## config.mk

```make
export PLATFORM = ihp-sg13g2
export DESIGN_NAME = buffer_unpack
export DESIGN_NICKNAME = d
export VERILOG_FILES = /design/src/rtl/buffer_unpack.sv
export SDC_FILE = /design/constraint.sdc
export NUM_CORES = 1
export LEC_CHECK = 0
export BUFFER_PORTS_ARGS = -buffer_cell sg13g2_buf_2
export CORE_MARGIN = 24
export CORE_UTILIZATION = 64
export CTS_CLUSTER_DIAMETER = 80
export DETAILED_ROUTE_END_ITERATION = 8
export PLACE_DENSITY = 0.88
export SLEW_MARGIN = 20
export SYNTH_ARGS = -nofsm -noshare
export SYNTH_HDL_FRONTEND = slang
export SYNTH_SLANG_ARGS = --single-unit
```

## constraint.sdc

```tcl
create_clock -name clk -period 3.4 [get_ports clk]
set_input_delay 0.17 -clock clk [delete_from_list [all_inputs] [get_ports clk]]
set_output_delay 0.17 -clock clk [all_outputs]
set_load 0.01 [all_outputs]
```

## src/rtl/buffer_unpack.sv

```systemverilog
// Word-to-chunk unpacker: 2-entry word FIFO feeding a shift register that emits
// OUT_W-bit chunks MSB-first. Optional out_parity port under `UNPACK_PARITY_EN.
module buffer_unpack #(
  parameter int WIDTH = 16,
  parameter int OUT_W = 4
) (
  input  logic             clk,
  input  logic             rst,
  input  logic [WIDTH-1:0] in_data,
  input  logic             in_valid,
  output logic [OUT_W-1:0] out_data,
  output logic             out_valid,
  input  logic             out_ready,
  output logic             out_last,
  output logic             drop_pulse,
`ifdef UNPACK_PARITY_EN
  output logic             out_parity,
`endif
  output logic [7:0]       drop_count
);

  localparam int CHUNKS = WIDTH / OUT_W;
  localparam int IDX_W  = $clog2(CHUNKS);
  localparam logic [IDX_W-1:0] LAST_IDX = IDX_W'(CHUNKS - 1);

  typedef enum logic {IDLE, SHIFT} state_t;

  state_t           state, state_next;
  logic [WIDTH-1:0] sreg;
  logic [IDX_W-1:0] idx;
  logic [WIDTH-1:0] mem [2];
  logic             rd_ptr, wr_ptr;
  logic [1:0]       count;

  logic hs, last_hs, accept, load_direct, pop, push, drop;

  // A full FIFO can still take a word when the active word retires this cycle,
  // since the head moves into the shift register and frees its slot.
  always_comb begin
    hs          = out_valid & out_ready;
    last_hs     = hs & (idx == LAST_IDX);
    accept      = in_valid & ((count != 2'd2) | last_hs);
    load_direct = accept & ((state == IDLE) | (last_hs & (count == 2'd0)));
    pop         = last_hs & (count != 2'd0);
    push        = accept & ~load_direct;
    drop        = in_valid & ~accept;
  end

  always_ff @(posedge clk or posedge rst) begin
    if (rst) state <= IDLE;
    else     state <= state_next;
  end

  always_comb begin
    state_next = state;
    out_valid  = 1'b0;
    out_last   = 1'b0;
    case (state)
      IDLE: begin
        if (load_direct) state_next = SHIFT;
      end
      SHIFT: begin
        out_valid = 1'b1;
        out_last  = (idx == LAST_IDX);
        if (last_hs && !pop && !load_direct) state_next = IDLE;
      end
      default: state_next = IDLE;
    endcase
  end

  assign out_data = sreg[WIDTH-1 -: OUT_W];

`ifdef UNPACK_PARITY_EN
  assign out_parity = out_valid & (^out_data);
`endif

  // Active word: new words enter at index 0; each handshake exposes the next chunk.
  always_ff @(posedge clk or posedge rst) begin
    if (rst) begin
      sreg <= '0;
      idx  <= '0;
    end else if (load_direct) begin
      sreg <= in_data;
      idx  <= '0;
    end else if (pop) begin
      sreg <= mem[rd_ptr];
      idx  <= '0;
    end else if (hs) begin
      sreg <= sreg << OUT_W;
      idx  <= idx + 1'b1;
    end
  end

  always_ff @(posedge clk or posedge rst) begin
    if (rst) begin
      mem[0] <= '0;
      mem[1] <= '0;
      rd_ptr <= 1'b0;
      wr_ptr <= 1'b0;
      count  <= 2'd0;
    end else begin
      if (push) begin
        mem[wr_ptr] <= in_data;
        wr_ptr      <= ~wr_ptr;
      end
      if (pop) rd_ptr <= ~rd_ptr;
      case ({push, pop})
        2'b10:   count <= count + 2'd1;
        2'b01:   count <= count - 2'd1;
        default: count <= count;
      endcase
    end
  end

  always_ff @(posedge clk or posedge rst) begin
    if (rst) begin
      drop_pulse <= 1'b0;
      drop_count <= 8'd0;
    end else begin
      drop_pulse <= drop;
      if (drop && drop_count != 8'hFF) drop_count <= drop_count + 8'd1;
    end
  end

endmodule

```

# ---- After elaboration in Yosys (flattened, before gate mapping)
# Index checks and enable logic that the tools add are counted.
dict set report word_totals {
  output_inout_bits 15
  regBits 64
  inputBits 20
  elab_cells 67
}
dict set report classes {
  order_cmp 3
  add_sub_neg 4
  mux 18
  eq_ne 5
  n_bitwise 17
  n_reduce_logical 10
}
# op n
set op_table {}
lappend op_table {{two-way mux 16 bit} 7}
lappend op_table {{bitwise mux 32 bit} 1}
lappend op_table {{demux 16 bit (select 1 bit)} 1}
lappend op_table {{adder 8 x 1 -> 8 bit (second input constant)} 1}
lappend op_table {{bitwise AND 1 bit} 8}
lappend op_table {{!= test 8 bit (second input constant)} 1}
lappend op_table {{two-way mux 2 bit} 3}
lappend op_table {{inverter 1 bit} 5}
lappend op_table {{adder 2 x 1 -> 2 bit (second input constant)} 2}
lappend op_table {{== test 2 bit (second input constant)} 2}
lappend op_table {{greater-or-equal comparator 2 bit (second input constant)} 2}
lappend op_table {{logical AND 1 bit} 4}
lappend op_table {{two-way mux 1 bit} 4}
lappend op_table {{inverter 1 -> 2 bit} 2}
lappend op_table {{one-hot mux 2 bit (2 select lines)} 1}
lappend op_table {{nonzero test 2 bit} 2}
lappend op_table {{nonzero test 3 bit} 1}
lappend op_table {{== test 2 x 1 -> 1 bit (second input constant)} 1}
lappend op_table {{zero test 1 bit} 2}
lappend op_table {{zero test 2 bit} 1}
lappend op_table {{less-than comparator 2 x 1 -> 1 bit (second input constant)} 1}
lappend op_table {{!= test 2 bit (second input constant)} 1}
lappend op_table {{bitwise OR 1 bit} 2}
lappend op_table {{one-hot mux 1 bit (2 select lines)} 1}
lappend op_table {{subtractor 2 x 1 -> 2 bit (second input constant)} 1}

# ---- Longest topological paths before layout
# Gate-level depths: netlist of the first run.
dict set report depth {
  ltp_word 10
  mapped_depth 8
  ltp_nobuf 5
}

# ---- Least setup slack after synthesis of the first run
# OpenSTA, ideal clock, no wires.
dict set report synth_timing {
  path_kind {input -> register}
  start {input out_ready}
  end {register mem[16] (netlist bit)}
  arrival_ps 1128
  n_path_buf 4
  path_slack_ps 2151
  required_ps 3278
  stages 8
  setup_ps 122
  path_cell_list {buf_8 and3_1 buf_8 xnor2_1 o21ai_1 buf_4 buf_16 mux2_1}
}
dict set report synth_between {
  elab_chain_len 7
  word_cells_on_any_way 9
  classes_between {bitwise (9)}
}
# element line_no
set synth_lines {}
lappend synth_lines {{start: declaration} 13} ;# input logic out_ready,
lappend synth_lines {{bitwise AND 1 bit *} 40} ;# hs = out_valid & out_ready;
lappend synth_lines {{bitwise AND 1 bit *} 41} ;# last_hs = hs & (idx == LAST_IDX);
lappend synth_lines {{bitwise OR 1 bit or bitwise AND 1 bit (tied branches)} {42, 43}}
lappend synth_lines {{bitwise AND 1 bit or bitwise OR 1 bit (tied branches)} {42, 43}}
lappend synth_lines {{bitwise AND 1 bit} 43} ;# load_direct = accept & ((state == IDLE) | (last_hs & (count == 2'd0)));
lappend synth_lines {{inverter 1 bit} 45} ;# push = accept & ~load_direct;
lappend synth_lines {{bitwise AND 1 bit *} 45}
lappend synth_lines {{end signal: indexed assignment} 103} ;# mem[wr_ptr] <= in_data;
lappend synth_lines {{end: declaration} 31} ;# logic [WIDTH-1:0] mem [2];
# Every way passes the cells marked *; elsewhere a longest branch is shown, timed or not.
# A chain may end at the register's enable or synchronous reset.

# ---- Worst setup path in the final report of the first run
dict set report layout_timing {
  start {register idx[0]}
  end {register mem[20] (netlist bit)}
}
dict set report layout_between {
  elab_chain_len 7
  word_cells_on_any_way 9
  classes_between {eq/ne (1); bitwise (8)}
}
# element line_no
set layout_lines {}
lappend layout_lines {{start: declaration} 30} ;# logic [IDX_W-1:0] idx;
lappend layout_lines {{start signal: assignment} 90} ;# idx <= idx + 1'b1;
lappend layout_lines {{== test 2 bit *} 41}
lappend layout_lines {{bitwise AND 1 bit *} 41}
lappend layout_lines {{bitwise OR 1 bit or bitwise AND 1 bit (tied branches)} {42, 43}}
lappend layout_lines {{bitwise AND 1 bit or bitwise OR 1 bit (tied branches)} {42, 43}}
lappend layout_lines {{bitwise AND 1 bit} 43}
lappend layout_lines {{inverter 1 bit} 45}
lappend layout_lines {{bitwise AND 1 bit *} 45}
# Marks and branches as above.

==> flow_metrics.tcl, run 1 <==
set metrics [dict create \
    status "finished, violations left" \
    violations "max-fanout violations" \
    antenna_found_initial 0 \
    drtIter0Drc 210 \
    via_count 2989 \
    tns_ns 0 \
    clockBufferDepth 2 \
    floorplan.rows 25 \
    leakage_nw 201 \
    fp.dieW_um 148 \
    ys.flop_type "dfrbpq_1" \
    area_growth_pct 10.3 \
    seq_area_frac_synth_pct 48.7 \
    drv_fanout 1 \
    drc 0 \
    reg2reg_depth 5 \
    h-tree-depth 4 \
    yosys_warnings 1 \
    synth_nets 380 \
    r2r_start "idx[0]" \
    fp.coreArea_um2 9480 \
    grtUsageTotal_pct 7.88 \
    setup_viol 0 \
    ff2ff_setup_slack_ns 1.62 \
    synth_cell_type_count 29 \
    clock-sinks 64 \
    hold_class "input port to register" \
    hold_viol_final 0 \
    worstHoldStart "in_data[1]" \
    gr-total-overflow 0 \
    wl_per_cell_um 28.5 \
    n_tap_cell 0 \
    cts-root-buf "buf_4" \
    port-buffer-count 34 \
    synthCells 360 \
    clock_skew_ns 0.00271 \
    numCtsBuffers 17 \
    cp.arrival_ns 1.99 \
    hold_depth 3 \
    num-nets-final 444 \
    crit_fanout 8 \
    grt_max_degree 17 \
    cts_resized 0 \
    max_freq_mhz 561 \
    drv_cap 0 \
    firstDrtPassIters 5 \
    antenna_left 0 \
    synth-seq-cells 64 \
    post-route-period-util_pct 52.4 \
    boundaryPins 35 \
    final_area_um2 7110 \
    worstHoldEndpoint "sreg[1]" \
    r2r_end "mem[20]" \
    drt-total-wl_um 12000 \
    fin_crit_ns 1.78 \
    initial_core_util_pct 67.9 \
    rsz0062_at_grt "false" \
    clk_pin_slew_ns 0.03 \
    placed_area_um2 6710 \
    grt_pass1_wl_um 19400 \
    peakVddDrop_uv 4070 \
    gp_congestion 0.486 \
    worst_ep_required_time_ns 3.61 \
    relSlewSlack_pct 83.7 \
    diodes 0 \
    fp.dieArea_um2 22000 \
    worstMarginPinSlew_ns 0.409 \
    p_per_area_nw_per_um2 437 \
    cts_setup_buffers 0 \
    ctsHoldBuffers 0 \
    cp-startpoint "idx[0]" \
    cts_tree "done" \
    drive_gt1_share_pct 12.1 \
    avgSynthCellArea_um2 17.9 \
    dpl.hpwl_um 9350 \
    via_per_inst 7.08 \
    syn_area_um2 6440 \
    chipHeight_um 148 \
    criticalPathCategory "register to register" \
    drv_slew 0 \
    clk_latency_ns 0.33 \
    critPathCaptureType "register" \
    grt_pass1_vias 3004 \
    cp-start-kind "register" \
]
==> kinds of logic after synthesis <==
logic type | after synthesis | share of synthesized area [%]
and+or+nand+nor | 121 | 19.7
AOI/OAI and AO/OA | 82 | 12.9
DFF | 64 | 48.7
buffers and inverters | 50 | 7.13
muxes | 34 | 9.58
xor gates and xnor gates | 9 | 2.03
==> per-stage QoR <==
step | util (%) | hold slack [ns] | power, mW | worst slack (ns) | std cells
after detailed placement | 70.8 | 0.286 | 2.54 | 1.67 | 405
after global routing | 74.9 | 0.0184 | 3.26 | 1.49 | 422
after CTS | 74.9 | 0.0317 | 3.10 | 1.66 | 422
after floorplan | - | 0.272 | 2.31 | 1.90 | 360
final | 74.9 | 0.0439 | 3.10 | 1.62 | 422
after global placement | 70.8 | 0.283 | 2.49 | 1.75 | 405
==> cell usage in the layout, fill, tap and decap left out, drive strengths merged, types with 2 or more instances in the layout <==
| master | n |
|---|---|
| nand3b | 2 |
| xor2 | 2 |
| or3 | 12 |
| buf | 101 |
| nor3 | 2 |
| nand4 | 14 |
| a21oi | 12 |
| nand3 | 10 |
| nor2 | 3 |
| xnor2 | 7 |
| and2 | 15 |
| and3 | 31 |
| nand2b | 3 |
| nor2b | 3 |
| a22oi | 4 |
| a221oi | 14 |
| mux2 | 34 |
| o21ai | 51 |
| dfrbpq | 64 |
| inv | 11 |
| nand2 | 20 |
| and4 | 4 |
==> flip-flops by register name, summed over array words and instances (netlist names) <==
| register | flops |
|---|---|
| rd_ptr | 1 |
| wr_ptr | 1 |
| idx | 2 |
| mem | 32 |
| drop_count | 8 |
| drop_pulse | 1 |
| sreg | 16 |
| state | 1 |
| count | 2 |
==> final cells by class <==
class                   instances  area (µm²)
flip-flops and latches         64        3140
multi-input cells             246        2850
repair buffers                 84         671
fillers                       378        2380
clock buffers                  17         392
inverters                      11        59.9
==> power breakdown <==
part	internal, mW	switching [mW]
logic	0.429	0.498
registers	1.48	0.149
clock network	0.353	0.199
total	2.26	0.846
==> synthesized netlist by cell type (4+ instances only) <==
| library cell | n | area [µm²] |
|---|---|---|
| mux2_1 | 34 | 617 |
| a22oi_1 | 4 | 43.4 |
| nand2_1 | 20 | 145 |
| a21oi_1 | 12 | 109 |
| nand3_1 | 10 | 90.7 |
| and3_1 | 31 | 394 |
| and2_1 | 15 | 136 |
| o21ai_1 | 51 | 463 |
| dfrbpq_1 | 64 | 3140 |
| xnor2_1 | 7 | 102 |
| buf_1 | 30 | 218 |
| buf_8 | 4 | 94.3 |
| a221oi_1 | 14 | 203 |
| nand4_1 | 14 | 152 |
| or3_1 | 12 | 152 |
| and4_1 | 4 | 58.1 |
| inv_1 | 11 | 59.9 |
==> how the worst max path moves through the flow <==
stage,endpoint,depth (start not counted)
6_report,mem[20],5
5_1_grt,sreg[0],9
4_1_cts,mem[22],5
3_5_place_dp,mem[16],5
3_3_place_gp,sreg[10],8
2_1_floorplan,count[0],1
==> critical path: stages (launching register included) <==
cell	delay [ns]
dfrbpq_1	0.24
and3_1	0.24
xnor2_1	0.24
o21ai_1	0.41
buf_1	0.32
mux2_1	0.22
==> layer usage <==
metal	wire, µm	global-route usage [%]
Metal2	5860	19.5
Metal3	5530	12.6
Metal4	609	0.210
Metal5	17	0
No activity file was read; power rests on OpenSTA's default activity.
==> inputs of run 2 (changes only) <==
Settings changed: CORE_UTILIZATION 64 to 54, PLACE_DENSITY 0.88 to 0.78.
Clock period 3.4 ns to 1.5 ns, I/O delays scaled along.
==> flow_metrics.tcl, run 2 (synthesized netlist as in run 1, its figures left out) <==
set metrics [dict create \
    status "finished, violations left" \
    violations "max-fanout violations" \
    top_register "mem" \
    area_growth_pct 15.8 \
    cp.arrival_ns 1.57 \
    wl_per_cell_um 26.2 \
    drive_gt1_share_pct 11.9 \
    drv_fanout 1 \
    num-nets-final 469 \
    hold_class "input port to async pin" \
    leakage_nw 306 \
    floorplan.rows 28 \
    slowest_stage "dfrbpq_1" \
    fp.dieW_um 157 \
    worst_ep_required_time_ns 1.71 \
    gr-total-overflow 0 \
    clk_pin_slew_ns 0.03 \
    clock_skew_ns 0.00334 \
    largest_reg_flops 32 \
    r2r_end "mem[21]" \
    drt-total-wl_um 11700 \
    cts_resized 0 \
    via_per_inst 6.55 \
    numCtsBuffers 17 \
    n_tap_cell 0 \
    worstMarginPinSlew_ns 0.415 \
    dpl.hpwl_um 9150 \
    power_mw 7.03 \
    relSlewSlack_pct 83.5 \
    criticalPathCategory "register to register" \
    drv_slew 0 \
    grtUsageTotal_pct 6.85 \
    grt_max_degree 17 \
    cts_tree "done" \
    critPathMaxStageDelay_ns 0.24 \
    cts-root-buf "buf_4" \
    crit_chain "and3_1 -> xnor2_1 -> o21ai_1 -> buf_1 -> mux2_1" \
    cp-start-kind "register" \
    drv_cap 0 \
    port-buffer-count 34 \
    grt_pass1_wl_um 18900 \
    cts_setup_buffers 0 \
    biggestRegsByFlops "mem (32), sreg (16), drop_count (8)" \
    tns_ns 0 \
    final_cell_mix "dfrbpq_1, buf_1, o21ai_1" \
    boundaryPins 35 \
    final_common_cell "dfrbpq_1" \
    clock-sinks 64 \
    r2r_start "idx[0]" \
    chipHeight_um 157 \
    p_per_area_nw_per_um2 942 \
    antenna_found_initial 0 \
    post-route-period-util_pct 90.4 \
    via_count 2926 \
    critPathCaptureType "register" \
    fin_crit_ns 1.36 \
    drc 0 \
    reg2reg_depth 5 \
    drtIter0Drc 254 \
    setup_viol 0 \
    peakVddDrop_uv 10800 \
    initial_core_util_pct 55.9 \
    firstDrtPassIters 5 \
    fp.coreArea_um2 11500 \
    n_fill_cell 559 \
    antenna_left 0 \
    ctsHoldBuffers 17 \
    holdWs_ns 0.0253 \
    hold_viol_final 0 \
    rsz0062_at_grt "false" \
    fp.dieArea_um2 24700 \
    gp_congestion 0.467 \
    diodes 0 \
    h-tree-depth 4 \
    timing.final.ws_setup_ns 0.144 \
    clk_latency_ns 0.33 \
    crit_fanout 8 \
    grt_pass1_vias 3029 \
    clockBufferDepth 2 \
    ff2ff_setup_slack_ns 0.14 \
    post-place-ws_ns 0.163 \
    max_freq_mhz 737 \
]
run 2: per-stage QoR:
step	utilization, %	instance area, µm²	std cells
after floorplan	-	6440	360
after global placement	58.9	6790	413
after detailed placement	58.9	6790	413
after CTS	64.7	7460	447
after global routing	64.7	7460	447
final	64.7	7460	447
run 2: worst max-delay path by stage:
stage	start	to	slack (ns)	depth (start not counted)
after floorplan	rst	count[0]	0.1	1
after global placement	idx[0]	mem[29]	0.22	5
after detailed placement	idx[0]	mem[23]	0.16	5
after CTS	idx[0]	mem[23]	0.15	5
after global routing	idx[0]	mem[21]	0.04	5
final	idx[0]	mem[21]	0.14	5
run 2: per-layer routing:
layer	routed length, µm	track usage [%]	up-vias
Metal1	-	-	1527
Metal2	6160	17.4	1320
Metal3	5150	10.6	79
Metal4	397	0.187	0
Metal5	0	0	-
run 2: worst max-delay path: cells and delay by family, from the launching register on:
family | cells | cell delay, ns
simple gates | 1 | 0.24
buf+inv | 1 | 0.23
compound gates | 1 | 0.14
xor+xnor | 1 | 0.18
flops | 1 | 0.24
mux | 1 | 0.21
run 2: cell type report:
type	instances	area (µm²)	area share (%)
clock buffer	17	392	5.25
sequential	64	3140	42.0
timing repair buffer	109	1030	13.7
inverter	11	59.9	0.803
multi-input combinational	246	2850	38.2
run 2: where the power goes:
| group | total [mW] | switching [mW] | internal [mW] |
|---|---|---|---|
| Sequential | 3.70 | 0.352 | 3.34 |
| Combinational | 2.08 | 1.05 | 1.03 |
| Clock | 1.25 | 0.450 | 0.802 |
| Total | 7.03 | 1.85 | 5.18 |
==> inputs of run 3 (changes only) <==
Settings changed: PLACE_DENSITY 0.78 to unset, PLACE_DENSITY_LB_ADDON set to 0.08.
==> flow_metrics.tcl, run 3 (synthesized netlist as in run 1, its figures left out) <==
set metrics [dict create \
    largest_reg_flops 32 \
    fp.dieW_um 157 \
    firstDrtPassIters 4 \
    status "finished, violations left" \
    violations "max-fanout violations" \
    diodes 0 \
    top_register "mem" \
    final_common_cell "dfrbpq_1" \
    dpl.hpwl_um 9050 \
    drive_gt1_share_pct 13.0 \
    crit_chain "and3_1 -> xnor2_1 -> o21ai_1 -> buf_1 -> mux2_1" \
    final_cell_mix "dfrbpq_1, buf_1, o21ai_1" \
    hold_viol_final 0 \
    tns_ns 0 \
    grt_max_degree 17 \
    p_per_area_nw_per_um2 941 \
    drt-total-wl_um 12100 \
    crit_fanout 7 \
    port-buffer-count 34 \
    area_growth_pct 16.5 \
    drv_cap 0 \
    cp.arrival_ns 1.50 \
    fin_crit_ns 1.29 \
    fp.dieArea_um2 24700 \
    drv_fanout 1 \
    antenna_found_initial 0 \
    clk_pin_slew_ns 0.03 \
    numCtsBuffers 17 \
    final_area_um2 7500 \
    peakVddDrop_uv 8990 \
    reg2reg_depth 5 \
    multi_input_comb_area_um2 2850 \
    hold_depth 3 \
    h-tree-depth 4 \
    critPathMaxStageDelay_ns 0.24 \
    setup_viol 0 \
    wl_metal4_um 464 \
    initial_core_util_pct 55.9 \
    regArea_um2 3140 \
    clock-sinks 64 \
    leakage_nw 304 \
    drc 0 \
    clockBufferDepth 2 \
    drv_slew 0 \
    clock_skew_ns 0.00390 \
    cts-root-buf "buf_4" \
    grtUsageTotal_pct 7.11 \
    relSlewSlack_pct 86.3 \
    hold_class "input port to register" \
    gp_congestion 0.487 \
    grt_pass1_vias 3114 \
    floorplan.rows 28 \
    antenna_left 0 \
    slowest_stage "dfrbpq_1" \
    drtIter0Drc 170 \
    cts_tree "done" \
    worst_ep_required_time_ns 1.71 \
    via_per_inst 6.51 \
    chipHeight_um 157 \
    wl_per_cell_um 26.6 \
    clk_latency_ns 0.33 \
    critPathCaptureType "register" \
    wl_metal2_um 5970 \
    post-route-period-util_pct 86.0 \
    num-nets-final 475 \
    cts_setup_buffers 0 \
    rsz0062_at_grt "false" \
    criticalPathCategory "register to register" \
    grt_pass1_wl_um 19700 \
    worstMarginPinSlew_ns 0.343 \
    max_freq_mhz 775 \
    fp.coreArea_um2 11500 \
    n_fill_cell 553 \
    boundaryPins 35 \
    metal3_length_um 5620 \
    placed_area_um2 6830 \
    cp-start-kind "register" \
    biggestRegsByFlops "mem (32), sreg (16), drop_count (8)" \
    gr-total-overflow 0 \
    n_tap_cell 0 \
    via_count 2951 \
]
## run 3: changes by cell type in the layout (fill, tap and decap cells not counted)
cell   before  now
buf_4       1    2
buf_8      17   16
buf_2      35   41
## run 3: per-stage QoR
| step | total power, mW | setup slack [ns] | instances | utilization, % | hold slack, ns |
|---|---|---|---|---|---|
| finish | 7.06 | 0.210 | 453 | 65.1 | 0.0994 |
| global route | 7.47 | 0.0413 | 453 | 65.1 | 0.119 |
| CTS | 7.09 | 0.215 | 453 | 65.1 | 0.112 |
| detailed placement | 5.79 | 0.227 | 419 | 59.3 | 0.280 |
| global placement | 5.76 | 0.258 | 419 | 59.3 | 0.282 |
| floorplan | 5.24 | 0.0962 | 360 | - | 0.183 |
## run 3: where the power goes
| part | internal [mW] | total [mW] | switching [mW] |
|---|---|---|---|
| Sequential | 3.34 | 3.70 | 0.351 |
| Combinational | 1.03 | 2.11 | 1.07 |
| Clock | 0.801 | 1.26 | 0.462 |
| Total | 5.18 | 7.06 | 1.88 |
## run 3: metal layers
| metal | vias to the layer above | GRT usage (%) | part of all wire, % |
|---|---|---|---|
| Metal1 | 1545 | - | - |
| Metal2 | 1331 | 17.5 | 50 |
| Metal3 | 75 | 11.4 | 47 |
| Metal4 | 0 | 0.187 | 3.9 |
| Metal5 | - | 0 | 0 |
## run 3: area by class of cell
class                           count  share of cell area (%)
Clock buffer                       17                    5.22
Inverter                           11                   0.798
Multi-Input combinational cell    246                    37.9
Sequential cell                    64                    41.8
Timing Repair Buffer              115                    14.3
## run 3: repair_timing
| action | in CTS | in global routing |
|---|---|---|
| resized for setup | 0 | 0 |
| hold buffers | 17 | 0 |
| hold endpoints to repair | 27 | 0 |
## run 3: worst paths after layout
kind / start / end / slack, ns
max in group asynchronous: rst / drop_count[0] / 0.96
min in group asynchronous: rst / mem[3] / 0.12
setup reg to reg: idx[0] / mem[28] / 0.21
setup / recovery: idx[0] / mem[28] / 0.21
hold reg to reg: mem[12] / mem[12] / 0.29
hold / removal: out_ready / drop_pulse / 0.1
## run 3: worst max-delay path, delay by kind of cell, from the launching register on
| kind | cells | cell delay (ns) |
|---|---|---|
| DFF | 1 | 0.24 |
| and+or+nand+nor | 1 | 0.16 |
| muxes | 1 | 0.20 |
| buffers and inverters | 1 | 0.23 |
| xor gates and xnor gates | 1 | 0.16 |
| AOI/OAI and AO/OA | 1 | 0.18 |
